**src/rtl/od_arb_pkg.sv**
```systemverilog
// Shared encodings and width helper for the open-drain bus arbiter.
package od_arb_pkg;

  typedef enum logic [1:0] {
    IDLE     = 2'd0,
    OWN      = 2'd1,
    TURN     = 2'd2,
    WAIT_REL = 2'd3
  } arb_state_e;

  // Bits needed to count 0..n-1, never less than one.
  function automatic int clog2_min1(input int n);
    return (n <= 2) ? 1 : $clog2(n);
  endfunction

endpackage

```
**src/rtl/od_bus_arbiter_rr_pick.sv**
```systemverilog
// Combinational round-robin picker: first set req bit at or above ptr, wrapping to bit 0.
module rr_pick
  import od_arb_pkg::*;
#(
  parameter int NUM_REQ = 4,
  parameter int PW      = clog2_min1(NUM_REQ)
) (
  input  logic [NUM_REQ-1:0] req_i,
  input  logic [PW-1:0]      ptr_i,
  output logic [NUM_REQ-1:0] win_o,
  output logic               vld_o
);

  logic [NUM_REQ-1:0] hi_mask;
  logic [NUM_REQ-1:0] masked;
  logic [NUM_REQ-1:0] pick_src;

  always_comb begin
    hi_mask = '0;
    for (int i = 0; i < NUM_REQ; i++) hi_mask[i] = (PW'(i) >= ptr_i);
  end

  // Prefer requesters at/above the pointer; fall back to the wrapped set.
  assign masked   = req_i & hi_mask;
  assign pick_src = (|masked) ? masked : req_i;
  assign win_o    = pick_src & (-pick_src);
  assign vld_o    = |req_i;

endmodule

```
**src/rtl/od_bus_arbiter.sv**
```systemverilog
// Round-robin owner of one open-drain wired line with hold limit, turnaround and stuck-line detection.
module od_bus_arbiter
  import od_arb_pkg::*;
#(
  parameter int NUM_REQ  = 4,
  parameter int HOLD_MAX = 8,
  parameter int TURN_CYC = 2
) (
  input  logic               clk,
  input  logic               rst,
  input  logic [NUM_REQ-1:0] req,
  input  logic [NUM_REQ-1:0] dat,
  input  logic               bus_sense,
  output logic               bus_a,
  output logic [NUM_REQ-1:0] grant,
  output logic               busy,
  output logic               stuck
);

  localparam int PW = clog2_min1(NUM_REQ);
  localparam int HW = clog2_min1(HOLD_MAX);
  localparam int TW = clog2_min1(TURN_CYC);

  arb_state_e         state_q, state_d;
  logic [NUM_REQ-1:0] grant_q, grant_d;
  logic [PW-1:0]      rr_ptr_q, rr_ptr_d;
  logic [HW-1:0]      hold_q, hold_d;
  logic [TW-1:0]      turn_q, turn_d;
  logic               busy_q, busy_d;
  logic               stuck_q, stuck_d;

  logic [NUM_REQ-1:0] pick_win;
  logic               pick_vld;
  logic [PW-1:0]      own_idx;
  logic [PW-1:0]      nxt_ptr;
  logic               own_req;
  logic               own_dat;
  logic               hold_end;
  logic               turn_end;

  rr_pick #(.NUM_REQ(NUM_REQ), .PW(PW)) u_pick (
    .req_i (req),
    .ptr_i (rr_ptr_q),
    .win_o (pick_win),
    .vld_o (pick_vld)
  );

  always_comb begin
    own_idx = '0;
    for (int i = 0; i < NUM_REQ; i++) if (grant_q[i]) own_idx = PW'(i);
  end

  assign nxt_ptr  = (own_idx == PW'(NUM_REQ-1)) ? '0 : own_idx + PW'(1);
  assign own_req  = |(req & grant_q);
  assign own_dat  = |(dat & grant_q);
  assign hold_end = (hold_q == HW'(HOLD_MAX-1));
  assign turn_end = (turn_q == TW'(TURN_CYC-1));

  // Only the owner's data reaches the buffer; every other state releases the line.
  assign bus_a = (state_q == OWN) ? own_dat : 1'b1;
  assign grant = grant_q;
  assign busy  = busy_q;
  assign stuck = stuck_q;

  always_comb begin
    state_d  = state_q;
    grant_d  = grant_q;
    rr_ptr_d = rr_ptr_q;
    hold_d   = hold_q;
    turn_d   = turn_q;
    unique case (state_q)
      IDLE: begin
        if (pick_vld) begin
          if (bus_sense) begin
            state_d = OWN;
            grant_d = pick_win;
            hold_d  = '0;
          end else begin
            state_d = WAIT_REL;
          end
        end
      end
      OWN: begin
        // Counters stop at their terminal value so they never wrap.
        if (!own_req || hold_end) begin
          state_d  = TURN;
          grant_d  = '0;
          turn_d   = '0;
          rr_ptr_d = nxt_ptr;
        end else begin
          hold_d = hold_q + HW'(1);
        end
      end
      TURN: begin
        if (turn_end) state_d = bus_sense ? IDLE : WAIT_REL;
        else          turn_d  = turn_q + TW'(1);
      end
      WAIT_REL: begin
        if (bus_sense) state_d = IDLE;
      end
      default: state_d = IDLE;
    endcase
    busy_d  = (state_d != IDLE);
    stuck_d = (state_d == WAIT_REL);
  end

  always_ff @(posedge clk or posedge rst) begin
    if (rst) begin
      state_q  <= IDLE;
      grant_q  <= '0;
      rr_ptr_q <= '0;
      hold_q   <= '0;
      turn_q   <= '0;
      busy_q   <= 1'b0;
      stuck_q  <= 1'b0;
    end else begin
      state_q  <= state_d;
      grant_q  <= grant_d;
      rr_ptr_q <= rr_ptr_d;
      hold_q   <= hold_d;
      turn_q   <= turn_d;
      busy_q   <= busy_d;
      stuck_q  <= stuck_d;
    end
  end

endmodule

```
**config.mk**
```make
export PLATFORM = ihp-sg13g2
export DESIGN_NAME = od_bus_arbiter
export DESIGN_NICKNAME = d
export VERILOG_FILES = /design/src/rtl/od_arb_pkg.sv /design/src/rtl/od_bus_arbiter_rr_pick.sv /design/src/rtl/od_bus_arbiter.sv
export SDC_FILE = /design/constraint.sdc
export NUM_CORES = 1
export LEC_CHECK = 0
export BUFFER_PORTS_ARGS = -buffer_cell sg13g2_buf_2
export CAP_MARGIN = 0
export CORE_AREA = 20 20 83 86
export CTS_CLUSTER_SIZE = 6
export DETAILED_ROUTE_END_ITERATION = 16
export DIE_AREA = 0 0 103 106
export RECOVER_POWER = 100
export SYNTH_ARGS = -nofsm -noshare
export SYNTH_HDL_FRONTEND = slang
export SYNTH_SLANG_ARGS = --single-unit
export TNS_END_PERCENT = 30
```
**constraint.sdc**
```tcl
create_clock -name clk -period 2.6 [get_ports clk]
set_input_delay 0.52 -clock clk [delete_from_list [all_inputs] [get_ports clk]]
set_output_delay 0.52 -clock clk [all_outputs]
set_load 0.03 [all_outputs]
```
# Word-level counts from Yosys, hierarchy flattened

Cells that the tools add are included.

Logic and storage cells: 66
Memories: 0
Bits in registers: 14
Bits in latches: 0
Bits in writable memories: 0
Bits in read-only memories: 0

$add $sub $neg: 4
Bitwise operators: 4
Multiplexer cells: 24
Multipliers: 0
Shifts and indexed selects: 0
Div/mod/pow operators: 0
$lt $le $gt $ge: 3
Reductions and logical operators: 14
Equality and inequality tests: 10

Operators by type and width:

| operator              | number |
|---|---|
| $mux W2               | 9 |
| $and A4 B4 Y4         | 4 |
| $mux W4               | 4 |
| $reduce_or A4 Y1      | 4 |
| $mux W3               | 3 |
| $eq A2 B2 Y1 const B  | 4 |
| $pmux W2 S4           | 1 |
| $pmux W4 S2           | 1 |
| $reduce_and A4 Y1     | 2 |
| $ne A2 B2 Y1 const B  | 3 |
| $pmux W3 S2           | 1 |
| $reduce_bool A2 Y1    | 3 |
| $ge A1 B2 Y1 const A  | 2 |
| $mux W1               | 4 |
| $neg A4 Y4            | 1 |
| $reduce_and A2 Y1     | 2 |
| $add A3 B1 Y3 const B | 1 |
| $eq A3 B3 Y1 const B  | 1 |
| $add A2 B1 Y2 const B | 1 |
| $eq A2 B1 Y1 const B  | 1 |
| $ge A2 B2 Y1 const A  | 1 |
| $logic_not A2 Y1      | 1 |
| $ne A2 B1 Y1 const B  | 1 |
| $pmux W1 S2           | 1 |
| 3 further kinds       | 3 |

# Longest topological paths before layout

Gate-level depths: netlist (run 1).

Depth in word-level cells: 9
Gate-level depth with buffers: 6

# By module

From an unflattened synthesis (run 1), not the netlist that was laid out.

Cell total of the unflattened synthesis: 93
Area, all modules: 1522.0 um2

Modules (own cells, without submodules):

| module         | area each (um2) | cells an instance | sequential area each (um2) | instances |
|---|---|---|---|---|
| od_bus_arbiter | 1324.3          | 70                | 685.8                      | 1 |
| rr_pick        | 197.7           | 23                | 0.0                        | 1 |

# Worst setup path before layout (run 1)

OpenSTA, ideal clock, no wires.

Path kind: input port to output port
Start: input port dat[2]
End: output port bus_a
Path buffers: 0
Data arrival time: 842 ps
Path slack: 1238 ps
Stages on the path: 2
Cells stage by stage: a22oi_1 -> nand3_1

Longest elaborated chain between the ends: 3

RTL lines:

| element          | line                 | RTL |
|---|---|---|
| start, declared  | od_bus_arbiter.sv:12 | `input logic [NUM_REQ-1:0] dat,` |
| $and A4 B4 Y4    | od_bus_arbiter.sv:55 | `assign own_dat = \|(dat & grant_q);` |
| $reduce_or A4 Y1 | od_bus_arbiter.sv:55 |  |
| $mux W1          | od_bus_arbiter.sv:60 | `assign bus_a = (state_q == OWN) ? own_dat : 1'b1;` |
| end, declared    | od_bus_arbiter.sv:14 | `output logic bus_a,` |

Every way passes these cells.

# Worst setup path in the final report (run 1)

Same ends and word-level chain as after synthesis.

==> flow_summary.ini, run 1 <==
[floorplan]
die_height_microns = 106
die_w_microns = 103
ioPinCount = 18
n_tap_cell = 0
core_area_sq_um = 3770
core.rowCount = 16
start_util = 0.400
fp.dieArea_sq_um = 10900

[timing]
setup_viol_count_final = 0
max_freq_ghz = 0.706
min_period_over_period = 0.545
drv_fanout = 0
finClkSkew_ns = 0.00234
rsz0062_at_grt = no
tightestPinTransition_ns = 0.502
tns_ns = 0
fin_crit_ns = 1.42
slew_headroom = 0.800
hold_viol = 0
finalMaxSlewViolations = 0

[global_route]
grt_max_degree = 9
antenna_found_initial = 0
grt_usage = 0.0375
grt_pass1_wl_microns = 4560
grt_pass1_vias = 724
overflow = 0

[logic_synthesis]
synth_cell_types = 24
yosysSeqAreaShare = 0.454
ys_seq_elements = 14
syn_inst = 96
synth_commonest_cells = 14 x dfrbpq_1, 12 x a21oi_1, 12 x inv_1
syn_nets = 107
synth.top_cell.area_share = 0.454
synth_top_flop_cell = dfrbpq_1
post-synth-top-area-cell = dfrbpq_1
yosys_warnings = 1
avgSynthCellArea_sq_um = 15.7
synth_area_leaders = dfrbpq_1 45%, a21oi_1 7.2%, mux2_1 6.0%, o21ai_1 5.4%, inv_1 4.3%
yosysMostFrequentCell = dfrbpq_1
netlist_area_sq_um = 1510

[clock_network]
cts-buffers-inserted = 3
cts_tree = built
cts_buffer_depth = 2
clkTransAtPathRegs_ns = 0.07
root_buffer = buf_2
clock_sinks = 14
ctsResizeCount = 0
clock_latency_ns = 0.17
post-cts-setup-buffers = 0
cts_hold_buffers = 0
htreeDepth = 1

[critical_path]
crit_path_start_kind = input pin
rrSetupSlack_ns = 1.46
cp.required_ns = 2.08
r2r_cells = 3
cp_data_arrival_time_ns = 0.90
worstReg2RegStart = state_q[0]
reg2reg_to = grant[1]
crit_fanout = 1
crit_type = input pin to output pin
endpoint_kind = output pin

[cells_and_area]
nNetsFinal = 129
area_growth_pct = 7.21
fin_area_sq_um = 1620
drive_above_1_share = 0.121
num_antenna_cells = 0

[power]
p_per_area_nw_per_um2 = 499
power.leakage_uw = 0.138
p_clk_frac = 0.078
vdd_drop_max_uv = 3240
p_switching_uw = 263
p_comb_frac = 0.351
swShare = 0.326
seqPwrFrac = 0.571
power_uw = 807
p_int_uw = 544

[route]
wire_per_inst_microns = 23.4
drcViolationCount = 0
antenna_left = 0
route.metal4.wl_microns = 42
drt-pass1-iter-count = 4
vias_per_cell = 6.25
dr.first_iter.drc_count = 50
wl_metal2_microns = 1600
wl_microns = 2710
dr_wl_metal3_microns = 1080
num_vias = 725

[flow_run]
cap_viol_max_count = 0

[placed_design]
gp_congestion = 0.453
postPlaceCellArea_sq_um = 1640
hpwl_microns = 2220
port_buffers = 17

[hold_path]
min_to = hold_q[2]
hold_path_class = register to register
hold_depth = 2
hp-start = hold_q[2]

[status]
run_status = finished clean
[worst max-delay path by stage]
stage               depth (start not counted)  slack [ns]  endpoint    from
finish                                      4        1.18     bus_a  dat[2]
CTS                                         4        1.20     bus_a  dat[2]
detailed placement                          4        1.20     bus_a  dat[2]
floorplan                                   2        1.24     bus_a  dat[2]
global route                                5        1.10  grant[3]  req[2]
global placement                            4        1.22     bus_a  dat[2]
[per-layer routing]
layer	global-route usage	vias to the layer above	share of wire
Metal5	0	-	0
Metal4	0	0	0.015
Metal3	0.0467	16	0.40
Metal2	0.114	324	0.59
Metal1	-	385	-
[cell type report]
type	count	area (sq um)
fillers	247	2160
inverters	12	65.3
repair buffers	19	154
multi-input cells	68	686
flip-flops and latches	14	686
clock buffers	3	27.2
[critical path, cell delays in order]
cell	delay, ns
buf_2	0.06
a22oi_1	0.08
nand3_1	0.09
buf_1	0.15
[cells in the final DEF, fill, tap and decap left out, drive strengths merged]
cell    count
or4         1
nand2b      3
mux2        5
nor2        7
or3         1
nor3        1
or2         2
and3        2
nand2       7
buf        22
a21oi      12
nor2b       2
o21ai       9
a22oi       5
dfrbpq     14
inv        12
and2        2
nand3       2
a21o        3
nor4        4
[power groups by stage]
stage / registers, uW / clock network (uW) / logic [uW]
5_1_grt: 469 / 71.2 / 319
2_1_floorplan: 489 / 0 / 208
4_1_cts: 461 / 65.3 / 303
3_3_place_gp: 466 / 0 / 296
3_5_place_dp: 468 / 0 / 302
6_report: 461 / 62.8 / 284
[kinds of logic after synthesis]
| kind of cell | Yosys count | synth area share |
|---|---|---|
| and+or+nand+nor | 34 | 0.228 |
| AOI/OAI and AO/OA | 29 | 0.189 |
| DFF | 14 | 0.454 |
| buffers and inverters | 14 | 0.0685 |
| muxes | 5 | 0.0601 |
[flip-flops by register name, indices dropped and copies added, names as in the netlist]
name / flops
rr_ptr_q: 2
hold_q: 3
grant: 4
state_q: 2
turn_end: 1
stuck: 1
busy: 1
[per-stage QoR]
stage	worst slack [ns]	std cells	hold slack (ns)	utilization
2_1_floorplan	1.24	96	0.261	-
3_3_place_gp	1.22	113	0.274	0.435
3_5_place_dp	1.20	113	0.282	0.435
4_1_cts	1.20	116	0.303	0.442
5_1_grt	1.10	116	0.327	0.429
6_report	1.18	116	0.304	0.429
No activity file was read; power rests on OpenSTA's default activity.
==> inputs of run 2 (changes only) <==
==> constraint.sdc (replaced) <==
create_clock -name clk -period 1.3 [get_ports clk]
set_input_delay 0.26 -clock clk [delete_from_list [all_inputs] [get_ports clk]]
set_output_delay 0.26 -clock clk [all_outputs]
set_load 0.03 [all_outputs]
==> run 2 against run 1 <==
Core utilization rose by 0.67 points. Total power increased by 100%. Clock skew is 0.00095 ns lower. Worst setup slack worse by 0.99 ns. Die area is the same. Largest cell class is now multi-input combinational cells.
==> flow_summary.ini, run 2 (same netlist as run 1, synthesis figures left out) <==
[status]
run_status = finished clean

[cells_and_area]
largest_reg_flops = 4
layout_common_cells = 14 x dfrbpq_1, 14 x buf_2, 12 x inv_1, 12 x a21oi_1, 9 x o21ai_1
area_growth_pct = 8.89
num_antenna_cells = 0
nNetsFinal = 129
drive_above_1_share = 0.155
fin_cells = 116

[clock_network]
ctsResizeCount = 0
clock_latency_ns = 0.17
cts_buffer_depth = 2
cts_hold_buffers = 0
cts_tree = built
clkTransAtPathRegs_ns = 0.08
cts-buffers-inserted = 3
root_buffer = buf_2
post-cts-setup-buffers = 0
htreeDepth = 1
clock_sinks = 14

[timing]
setup_viol_count_final = 0
tightestPinTransition_ns = 0.300
holdWs_ns = 0.216
finClkSkew_ns = 0.00139
max_freq_ghz = 0.905
rsz0062_at_grt = no
tns_ns = 0
finalMaxSlewViolations = 0
hold_viol = 0
drv_fanout = 0
min_period_over_period = 0.850
setup_slack_ns = 0.195
slew_headroom = 0.880
fin_crit_ns = 1.10

[critical_path]
crit_fanout = 6
critPathMaxStageDelay_ns = 0.26
slowest_stage = dfrbpq_1
path_cells = inv_1 > nor2_2 > nand3_1 > buf_2
cp.required_ns = 1.04
crit_path_start_kind = register
crit_type = register to output pin
cp_data_arrival_time_ns = 0.84
endpoint_kind = output pin

[global_route]
grt_usage = 0.0393
overflow = 0
grt_max_degree = 9
grt_pass1_vias = 755
antenna_found_initial = 0
grt_pass1_wl_microns = 4650

[power]
power_uw = 1630
vdd_drop_max_uv = 4590
seqPwrFrac = 0.570
power.leakage_uw = 0.136
p_per_area_nw_per_um2 = 991
p_switching_uw = 537
swShare = 0.329
p_clk_frac = 0.081
p_comb_frac = 0.350
p_int_uw = 1090

[placed_design]
dpl.cell_count = 113
place_worst_setup_slack_ns = 0.173
port_buffers = 17
gp_congestion = 0.453
hpwl_microns = 2240

[floorplan]
core.rowCount = 16
ioPinCount = 18
start_util = 0.400
die_w_microns = 103
n_tap_cell = 0
core_area_sq_um = 3770
fp.dieArea_sq_um = 10900
die_height_microns = 106

[route]
wl_microns = 2830
dr_wl_metal3_microns = 1070
wire_per_inst_microns = 24.4
route.metal4.wl_microns = 78
antenna_left = 0
drt-pass1-iter-count = 4
num_vias = 724
dr.first_iter.drc_count = 75
drcViolationCount = 0
wl_metal2_microns = 1680
vias_per_cell = 6.24

[hold_path]
hold_path_class = input pin to register

[flow_run]
cap_viol_max_count = 0
[run 2: cell count changes in the layout (fill, tap and decap cells not counted)]
cell	previous run	this run
buf_1	10	8
buf_2	12	14
nor4_1	4	2
nor4_2	0	2
[run 2: worst max-delay path: cells and delay by family, from the launching register on]
family | cells | cell delay [ns]
buf+inv | 2 | 0.22
flops | 1 | 0.26
simple gates | 2 | 0.19
[run 2: worst paths after layout]
kind,start,endpoint,slack [ns],cells after the start
min reg2reg,hold_q[2],hold_q[2],0.30,2
max in group asynchronous,rst,hold_q[0],0.58,3
max,state_q[0],bus_a,0.20,4
min,bus_sense,stuck,0.22,2
min in group asynchronous,rst,grant[0],0.43,2
max reg2reg,grant[3],rr_ptr_q[0],0.27,4
[run 2: layout make-up]
| type | count | area, sq um |
|---|---|---|
| fillers | 245 | 2130 |
| inverters | 12 | 65.3 |
| repair buffers | 19 | 158 |
| multi-input cells | 68 | 708 |
| flip-flops and latches | 14 | 686 |
| clock buffers | 3 | 27.2 |
[run 2: power groups by stage]
| stage | Clock, uW | Sequential, uW | Combinational, uW |
|---|---|---|---|
| 2_1_floorplan | 0 | 977 | 416 |
| 3_3_place_gp | 0 | 944 | 589 |
| 3_5_place_dp | 0 | 947 | 595 |
| 4_1_cts | 136 | 932 | 599 |
| 5_1_grt | 150 | 947 | 644 |
| 6_report | 131 | 928 | 570 |
[run 2: per-stage QoR]
step | area (sq um) | utilization
6_report | 1640 | 0.436
5_1_grt | 1640 | 0.436
4_1_cts | 1670 | 0.442
3_5_place_dp | 1640 | 0.435
3_3_place_gp | 1640 | 0.435
2_1_floorplan | 1510 | -
[run 2: metal layers]
| layer | GRT usage | part of all wire | vias up |
|---|---|---|---|
| Metal3 | 0.0513 | 0.38 | 20 |
| Metal1 | - | - | 385 |
| Metal2 | 0.116 | 0.59 | 319 |
| Metal4 | 0 | 0.028 | 0 |
| Metal5 | 0 | 0 | - |
==> inputs of run 3 (changes only) <==
--- a/config.mk
+++ b/config.mk
@@ -5,6 +5,7 @@
 export SDC_FILE = /design/constraint.sdc
 export NUM_CORES = 1
 export LEC_CHECK = 0
+export ABC_AREA = 1
 export BUFFER_PORTS_ARGS = -buffer_cell sg13g2_buf_2
 export CAP_MARGIN = 0
 export CORE_AREA = 20 20 83 86
==> constraint.sdc (replaced) <==
create_clock -name clk -period 1.12 [get_ports clk]
set_input_delay 0.224 -clock clk [delete_from_list [all_inputs] [get_ports clk]]
set_output_delay 0.224 -clock clk [all_outputs]
set_load 0.03 [all_outputs]
==> run 3 against run 2 <==
Sequential power rose by 11%. Count of clock-buffer cells in the layout did not move. Worst setup slack got worse by 0.16 ns. Critical endpoint unchanged. Largest power group unchanged.
==> flow_summary.ini, run 3 <==
[global_route]
grt_max_degree = 9
grt_pass1_vias = 715
antenna_found_initial = 0
grt_usage = 0.0358
grt_pass1_wl_microns = 4330
overflow = 0

[cells_and_area]
num_antenna_cells = 0
area_growth_pct = 17.6
final_common_cell = nand2_1
largest_reg_flops = 4
nNetsFinal = 153
fin_area_sq_um = 1730
drive_above_1_share = 0.221
layout_common_cells = 26 x nand2_1, 17 x buf_2, 13 x inv_1, 13 x nor2_1, 13 x buf_1

[logic_synthesis]
netlist_area_sq_um = 1470
synth_commonest_cells = 26 x nand2_1, 14 x dfrbpq_1, 13 x inv_1, 13 x nor2_1, 11 x o21ai_1
post-synth-top-area-cell = dfrbpq_1
syn_nets = 121
synth_cell_types = 16
synth_area_leaders = dfrbpq_1 47%, nand2_1 13%, o21ai_1 6.8%, nor2_1 6.4%, nand2_2 5.2%
ys_seq_elements = 14
synth.top_cell.area_share = 0.467
synth_top_flop_cell = dfrbpq_1
yosysSeqAreaShare = 0.467
avgSynthCellArea_sq_um = 13.3
yosysMostFrequentCell = nand2_1
syn_inst = 110
yosys_warnings = 1

[power]
vdd_drop_max_uv = 6710
p_comb_frac = 0.395
seqPwrFrac = 0.529
power_uw = 1940
p_int_uw = 1290
p_per_area_nw_per_um2 = 1130
p_clk_frac = 0.076
p_switching_uw = 655
power.leakage_uw = 0.133
swShare = 0.337

[floorplan]
die_height_microns = 106
start_util = 0.389
fp.dieArea_sq_um = 10900
core_area_sq_um = 3770
die_w_microns = 103
n_tap_cell = 0
core.rowCount = 16
ioPinCount = 18

[timing]
tns_ns = 0
min_period_over_period = 0.971
setup_slack_ns = 0.0323
finalMaxSlewViolations = 0
max_freq_ghz = 0.919
finClkSkew_ns = 0.00773
rsz0062_at_grt = yes
tightestPinTransition_ns = 0.211
fin_crit_ns = 1.09
setup_viol_count_final = 0
hold_viol = 0
drv_fanout = 0
slew_headroom = 0.916
holdWs_ns = 0.277

[clock_network]
clock_sinks = 14
clock_latency_ns = 0.17
htreeDepth = 1
root_buffer = buf_2
cts_tree = built
cts_buffer_depth = 2
clkTransAtPathRegs_ns = 0.07
cts-buffers-inserted = 3
cts_hold_buffers = 0

[critical_path]
cp_data_arrival_time_ns = 0.86
crit_fanout = 4
path_cells = inv_4 > nor2_2 > inv_2 > a21oi_2 > nand4_1 > buf_2
crit_type = register to output pin
critPathBufInv = 3
cp.required_ns = 0.90
crit_path_start_kind = register
critPathMaxStageDelay_ns = 0.21
slowest_stage = dfrbpq_2
critical-path-top-delay-family = buffers and inverters
endpoint_kind = output pin

[route]
drt-pass1-iter-count = 4
wl_metal2_microns = 1530
wire_per_inst_microns = 19.3
route.metal4.wl_microns = 95
wl_microns = 2700
dr.first_iter.drc_count = 18
dr_wl_metal3_microns = 1080
drcViolationCount = 0
antenna_left = 0
vias_per_cell = 5.33
num_vias = 746

[placed_design]
hpwl_microns = 2150
port_buffers = 17
place_worst_setup_slack_ns = 0.0264
postPlaceCellArea_sq_um = 1660
gp_congestion = 0.519

[flow_run]
cap_viol_max_count = 0

[hold_path]
hold_path_class = input pin to register

[status]
run_status = finished clean
[run 3: cell families after synthesis]
group	Yosys count	synth area share
buffers and inverters	15	0.0606
xor gates and xnor gates	1	0.00989
AOI/OAI and AO/OA	17	0.105
DFF	14	0.467
and+or+nand+nor	63	0.357
[run 3: final timing paths]
kind                            startpoint     endpoint  slack (ns)  depth (start not counted)
worst max-delay path            state_q[0]        bus_a        0.03                          6
worst min-delay path                req[0]     grant[0]        0.28                          3
worst max register to register  state_q[1]     grant[2]        0.12                          7
worst min register to register   hold_q[2]    hold_q[2]        0.30                          2
max in group asynchronous              rst    hold_q[1]        0.43                          3
min in group asynchronous              rst  rr_ptr_q[0]        0.41                          2
[run 3: timing repair]
action | 4_1_cts | 5_1_grt
pin swaps | 0 | 2
setup endpoints to repair | 1 | 3
setup buffers | 2 | 5
resized for setup | 2 | 1
[run 3: power by group through the flow]
stage / Combinational, uW / Clock (uW) / Sequential [uW]
6_report: 768 / 147 / 1030
5_1_grt: 862 / 173 / 1040
4_1_cts: 751 / 154 / 1030
3_5_place_dp: 715 / 0 / 1050
3_3_place_gp: 704 / 0 / 1050
2_1_floorplan: 445 / 0 / 1110
[run 3: routing by layer]
metal   vias to the layer above  share of wire  global-route usage
Metal1                      417              -                   -
Metal2                      308           0.56              0.0993
Metal3                       21           0.40              0.0513
Metal4                        0          0.035                   0
Metal5                        -              0                   0
[run 3: worst reg2reg max path, stage by stage, from the launching register on]
cell      delay [ns]
dfrbpq_2        0.21
buf_1           0.10
a21oi_1         0.08
nor2b_1         0.18
nand2_2         0.15
nor2_1          0.08
nand2_1         0.07
nand2_1         0.04
[run 3: per-stage QoR]
step / instances / utilization
after floorplan: 110 / -
after global placement: 130 / 0.440
after detailed placement: 130 / 0.440
after CTS: 135 / 0.452
after global routing: 140 / 0.457
final: 140 / 0.457
[run 3: final cells by class]
class,instances,area [sq um]
Fill cell,243,2050
Multi-Input combinational cell,81,699
Sequential cell,14,689
Timing Repair Buffer,27,221
Clock buffer,3,27.2
Inverter,15,88.9
